--- src/rtl/prefix_adder_word_sequencer.sv ---
// Multi-cycle wide adder: feeds BITS-wide chunks of WORDS*BITS-bit operands through a Kogge-Stone adder, LSB first.
// Optional subtract mode (sub port) is enabled by defining SEQ_ADDER_SUB_EN.

module kogge_stone_adder #(
    parameter int unsigned BITS = 8
) (
    input  logic [BITS-1:0] a,
    input  logic [BITS-1:0] b,
    input  logic            ci,
    output logic [BITS-1:0] s,
    output logic            co
);
    localparam int unsigned LEVELS = (BITS > 1) ? $clog2(BITS) : 0;

    always_comb begin
        logic [BITS-1:0] g, p, gn, pn, c;
        g  = a & b;
        p  = a ^ b;
        gn = g;
        pn = p;
        for (int unsigned l = 0; l < LEVELS; l++) begin
            gn = g;
            pn = p;
            for (int unsigned i = 0; i < BITS; i++) begin
                if (i >= (32'd1 << l)) begin
                    gn[i] = g[i] | (p[i] & g[i - (32'd1 << l)]);
                    pn[i] = p[i] & p[i - (32'd1 << l)];
                end
            end
            g = gn;
            p = pn;
        end
        // g/p now hold group generate/propagate from bit 0 up to each bit
        c[0] = ci;
        for (int unsigned i = 1; i < BITS; i++) begin
            c[i] = g[i-1] | (p[i-1] & ci);
        end
        s  = a ^ b ^ c;
        co = g[BITS-1] | (p[BITS-1] & ci);
    end
endmodule

module prefix_adder_word_sequencer #(
    parameter int unsigned BITS  = 8,
    parameter int unsigned WORDS = 4
) (
    input  logic                  clk,
    input  logic                  rst,
    input  logic                  in_valid,
    output logic                  in_ready,
    input  logic [BITS*WORDS-1:0] a,
    input  logic [BITS*WORDS-1:0] b,
    input  logic                  ci,
`ifdef SEQ_ADDER_SUB_EN
    input  logic                  sub,
`endif
    output logic                  out_valid,
    input  logic                  out_ready,
    output logic [BITS*WORDS-1:0] s,
    output logic                  co,
    output logic                  busy
);
    localparam int unsigned W     = BITS * WORDS;
    localparam int unsigned IDX_W = (WORDS > 1) ? $clog2(WORDS) : 1;

    typedef enum logic [1:0] {
        IDLE,
        RUN,
        DONE
    } state_t;

    state_t           state_q, state_d;
    logic [IDX_W-1:0] idx_q, idx_d;
    logic [W-1:0]     a_q, a_d, b_q, b_d, s_q, s_d;
    logic             carry_q, carry_d, co_q, co_d;
    logic [BITS-1:0]  add_a, add_b, add_s;
    logic             add_co;
    logic             sub_sel;

`ifdef SEQ_ADDER_SUB_EN
    assign sub_sel = sub;
`else
    assign sub_sel = 1'b0;
`endif

    kogge_stone_adder #(.BITS(BITS)) u_adder (
        .a  (add_a),
        .b  (add_b),
        .ci (carry_q),
        .s  (add_s),
        .co (add_co)
    );

    always_comb begin
        add_a = '0;
        add_b = '0;
        for (int unsigned w = 0; w < WORDS; w++) begin
            if (idx_q == IDX_W'(w)) begin
                add_a = a_q[w*BITS +: BITS];
                add_b = b_q[w*BITS +: BITS];
            end
        end
    end

    always_comb begin
        state_d = state_q;
        idx_d   = idx_q;
        a_d     = a_q;
        b_d     = b_q;
        carry_d = carry_q;
        s_d     = s_q;
        co_d    = co_q;
        case (state_q)
            IDLE: begin
                if (in_valid) begin
                    a_d     = a;
                    // subtraction is a + ~b + 1, so the latched ci is replaced by 1
                    b_d     = sub_sel ? ~b : b;
                    carry_d = sub_sel ? 1'b1 : ci;
                    idx_d   = '0;
                    state_d = RUN;
                end
            end
            RUN: begin
                for (int unsigned w = 0; w < WORDS; w++) begin
                    if (idx_q == IDX_W'(w)) begin
                        s_d[w*BITS +: BITS] = add_s;
                    end
                end
                carry_d = add_co;
                if (idx_q == IDX_W'(WORDS - 1)) begin
                    co_d    = add_co;
                    state_d = DONE;
                end else begin
                    idx_d = idx_q + IDX_W'(1);
                end
            end
            DONE: begin
                if (out_ready) begin
                    state_d = IDLE;
                end
            end
            default: state_d = IDLE;
        endcase
    end

    always_ff @(posedge clk) begin
        if (rst) begin
            state_q <= IDLE;
            idx_q   <= '0;
            a_q     <= '0;
            b_q     <= '0;
            carry_q <= 1'b0;
            s_q     <= '0;
            co_q    <= 1'b0;
        end else begin
            state_q <= state_d;
            idx_q   <= idx_d;
            a_q     <= a_d;
            b_q     <= b_d;
            carry_q <= carry_d;
            s_q     <= s_d;
            co_q    <= co_d;
        end
    end

    assign in_ready  = (state_q == IDLE);
    assign out_valid = (state_q == DONE);
    assign busy      = (state_q == RUN);
    assign s         = s_q;
    assign co        = co_q;
endmodule

--- config.mk ---
export PLATFORM = asap7
export DESIGN_NAME = prefix_adder_word_sequencer
export DESIGN_NICKNAME = d
export VERILOG_FILES = /design/src/rtl/prefix_adder_word_sequencer.sv
export SDC_FILE = /design/constraint.sdc
export NUM_CORES = 1
export LEC_CHECK = 0
export ABC_AREA = 1
export BUFFER_PORTS_ARGS = -buffer_cell BUFx2_ASAP7_75t_R
export CORE_ASPECT_RATIO = 1.75
export CORE_MARGIN = 1
export CORE_UTILIZATION = 43
export CORNER = WC
export CTS_BUF_LIST = BUFx16f_ASAP7_75t_R
export DETAILED_ROUTE_END_ITERATION = 6
export PLACE_DENSITY = 0.65
export SYNTH_ARGS = -nofsm -noshare
export SYNTH_HDL_FRONTEND = slang
export SYNTH_SLANG_ARGS = --single-unit
--- constraint.sdc ---
# times in ps, capacitances in fF
create_clock -name clk -period 630 [get_ports clk]
set_input_delay 126 -clock clk [delete_from_list [all_inputs] [get_ports clk]]
set_output_delay 126 -clock clk [all_outputs]
set_load 0.5 [all_outputs]
==> out/qor.yml <==
detailed_routing:
  via_count: 4974
  drt-total-wl_um: 1570
  dr.first_iter.drc_count: 63
  avgViaCountPerCell: 6.24
  drtPass1Iterations: 2
  drc_errors: 0
  wl_per_cell_um: 1.97
  ant_nets: 0
logic_synthesis:
  synth_flop_cell: "DFFHQNx1"
  syn-instance-count: 572
  ys_ff_latch: 102
  syn-num-nets: 642
  avgSynthCellArea_um2: 0.131
  synthArstFlopShare_pct: 0
  ys_seq_area_share_pct: 39.6
  yosys-top-cells-count: "OA21x2 (111), DFFHQNx1 (102), INVx1 (87), AOI21x1 (76), AO21x1 (34)"
  synth_most_common_cell: "OA21x2"
  netlist_area_um2: 75.2
  yosysTopAreaCellShare_pct: 39.6
  synth_warnings: 1
  ys_types: 30
  yosysTopAreaCell: "DFFHQNx1"
  synth_area_leaders: "DFFHQNx1 (40%), OA21x2 (15%), AOI21x1 (12%), INVx1 (5.1%), AO21x1 (4.0%)"
placement:
  placed_cell_area_um2: 84.0
  port_buffers: 104
  routabilityCongestion: 0.558
  dpl.hpwl_um: 1270
setup_path:
  cp-end-kind: "flop"
  r2r_setup_slack_ps: 50
  slowest_delay_ps: 140
  crit_required_ps: 673
  cp-start-kind: "flop"
  regToRegEndpoint: "s[6]"
  rr_startpoint: "idx_q[0]"
  cp_cell_sequence: "NOR2x2, NAND2x1, OAI21x1, NOR2x1, INVx1, NAND2x1, NOR2x1, AOI21x1, OAI21x1, XNOR2x1, AOI21x1"
  cpMaxStageDelayCell: "DFFHQNx1"
  crit_family: "simple AND/OR/NAND/NOR gates"
  worstSetupStartpoint: "idx_q[0]"
  critPathBufInv: 1
  reg2reg_depth: 11
  crit_type: "flop to flop"
  crit_end: "s[6]"
  arrival_ps: 623
  path_max_fanout: 17
  cp.depth: 11
sta:
  final.period_utilization_pct: 92.0
  slew_violations: 0
  fin_setup_tns_ps: 0
  period_needed_ps: 580
  worst_slew_pin_slew_ps: 214
  max_clock_freq_mhz: 1720
  hold_viol_final: 0
  finalSetupViolCount: 0
  grt_setup_unrepaired: "no"
  slew_headroom_pct: 33.1
  skew_ps: 6.77
job:
  drv_cap: 0
floorplan:
  ios: 105
  fp.coreArea_um2: 172
  die_w_um: 12.0
  initial_utilization_pct: 43.8
  dieArea_um2: 234
  rows: 64
  die_height_um: 19.5
clock_network:
  cts_tree: "done"
  numCtsBuffers: 9
  clk_latency_ps: 69
  cts_repair_resize_count: 0
  cts_hold_buf: 0
  post-cts-setup-buffers: 0
  cts_root_buf: "BUFx16f"
  cts.clk_slew.worst_paths_ps: 20
  cts.sinks: 102
  clockBufferDepth: 2
  htree_num_levels: 3
grt:
  overflow: 0
  grt_pass1_wl_um: 2470
  globalRouteTotalUtil_pct: 8.31
  grt_pass1_vias: 4895
  grtUsagem3_pct: 19.2
  grt.m2_usage_pct: 15.4
  grt_max_degree: 41
  m4_usage_pct: 2.16
  busiest_layer: "M3"
power_and_ir_drop:
  combinationalPowerShare_pct: 20.7
  switchingPower_uw: 112
  power_leakage_nw: 1110
  vdd_drop_max_uv: 1970
  clock_power_share_pct: 36.3
  cell_internal_pwr_uw: 291
  power.total_uw: 404
  powerDensity_nw_per_um2: 4610
  p_sw_share_pct: 27.6
  seqPwrFrac_pct: 43.0
run_status:
  outcome: "completed"
cells_and_area:
  area.growth.synth_to_final_pct: 16.5
  fill_cells: 945
  layout-drive-gt1-share_pct: 41.0
  n_antenna_cell: 0
  final_area_um2: 87.6
  nets: 734
worst_hold_path:
  hp-class: "primary input to flop"
  whs_path_depth: 2
-- state kept, by name, indices dropped and copies added (netlist names) --
name / count
a_q: 32
b_q: 32
carry_q: 1
co: 1
idx_q: 2
s: 32
state_q: 2
-- placed cells by master, fill, tap and decap left out, drive strengths merged --
cell	instances
BUF	123
OA21	111
DFFHQN	102
INV	96
AOI21	76
AO21	34
NAND2	30
NOR2	25
OAI21	20
AND2	10
AOI22	10
XOR2	8
NOR3	6
AND3	4
XNOR2	4
OAI22	3
MAJ	2
NAND3	2
AO31	1
AO22	1
FA	1
-- kinds of logic (layout without fill, tap and decap cells) --
logic type | count (synthesis) | after routing | synth area share, %
AOI/OAI and AO/OA | 256 | 256 | 36.9
xor gates and xnor gates | 12 | 12 | 2.60
adders and majority gates | 3 | 3 | 0.621
buffers and inverters | 122 | 219 | 9.99
DFF | 102 | 102 | 39.6
and+or+nand+nor | 77 | 77 | 10.3
-- layer usage --
| metal | part of all wire, % | routed length [um] | vias up |
|---|---|---|---|
| M1 | - | - | 2061 |
| M2 | 34 | 534 | 2663 |
| M3 | 56 | 885 | 191 |
| M4 | 5.0 | 79 | 59 |
| M5 | 4.4 | 69 | 0 |
| M6 | 0 | 0 | 0 |
| M7 | 0 | 0 | - |
-- worst min-delay path by stage --
stage | start | endpoint | slack (ps)
global placement | s[10] | s[10] | 98
detailed placement | s[4] | s[4] | 98
global route | b[19] | b_q[19] | 91
floorplan | s[10] | s[10] | 95
CTS | b[9] | b_q[9] | 93
finish | a[19] | a_q[19] | 94
-- worst register-to-register path: stages, from the launching register on --
cell      delay (ps)
DFFHQNx1         140
NOR2x2           102
NAND2x1           47
OAI21x1           31
NOR2x1            27
INVx1             26
NAND2x1           30
NOR2x1            25
AOI21x1           31
OAI21x1           24
XNOR2x1           49
AOI21x1           24
-- through the flow --
stage	setup slack, ps	instances	hold WS (ps)	utilization (%)
2_1_floorplan	147	572	95.1	-
3_3_place_gp	62.0	781	98.1	48.9
3_5_place_dp	49.6	781	98.5	48.9
4_1_cts	46.4	797	93.1	51.0
5_1_grt	19.6	797	91.4	51.0
6_report	50.1	797	93.7	51.0
-- power groups by stage --
stage	clock network, mW	logic (mW)	registers (mW)
floorplan	0	0.0702	0.176
finish	0.147	0.0837	0.174
CTS	0.148	0.0841	0.174
detailed placement	0	0.0839	0.178
global placement	0	0.0831	0.178
global route	0.152	0.0878	0.174
-- final cells by class --
type                            instances  area (um^2)  share of cell area (%)
Tap cell                              128         3.73                    4.26
Multi-Input combinational cell        348         37.9                    43.3
Inverter                               90         4.21                    4.81
Sequential cell                       102         29.7                    33.9
Timing Repair Buffer                  113         8.37                    9.55
Clock buffer                           10         3.21                    3.66
Clock inverter                          6        0.423                   0.483
No activity file was read; power rests on OpenSTA's default activity.
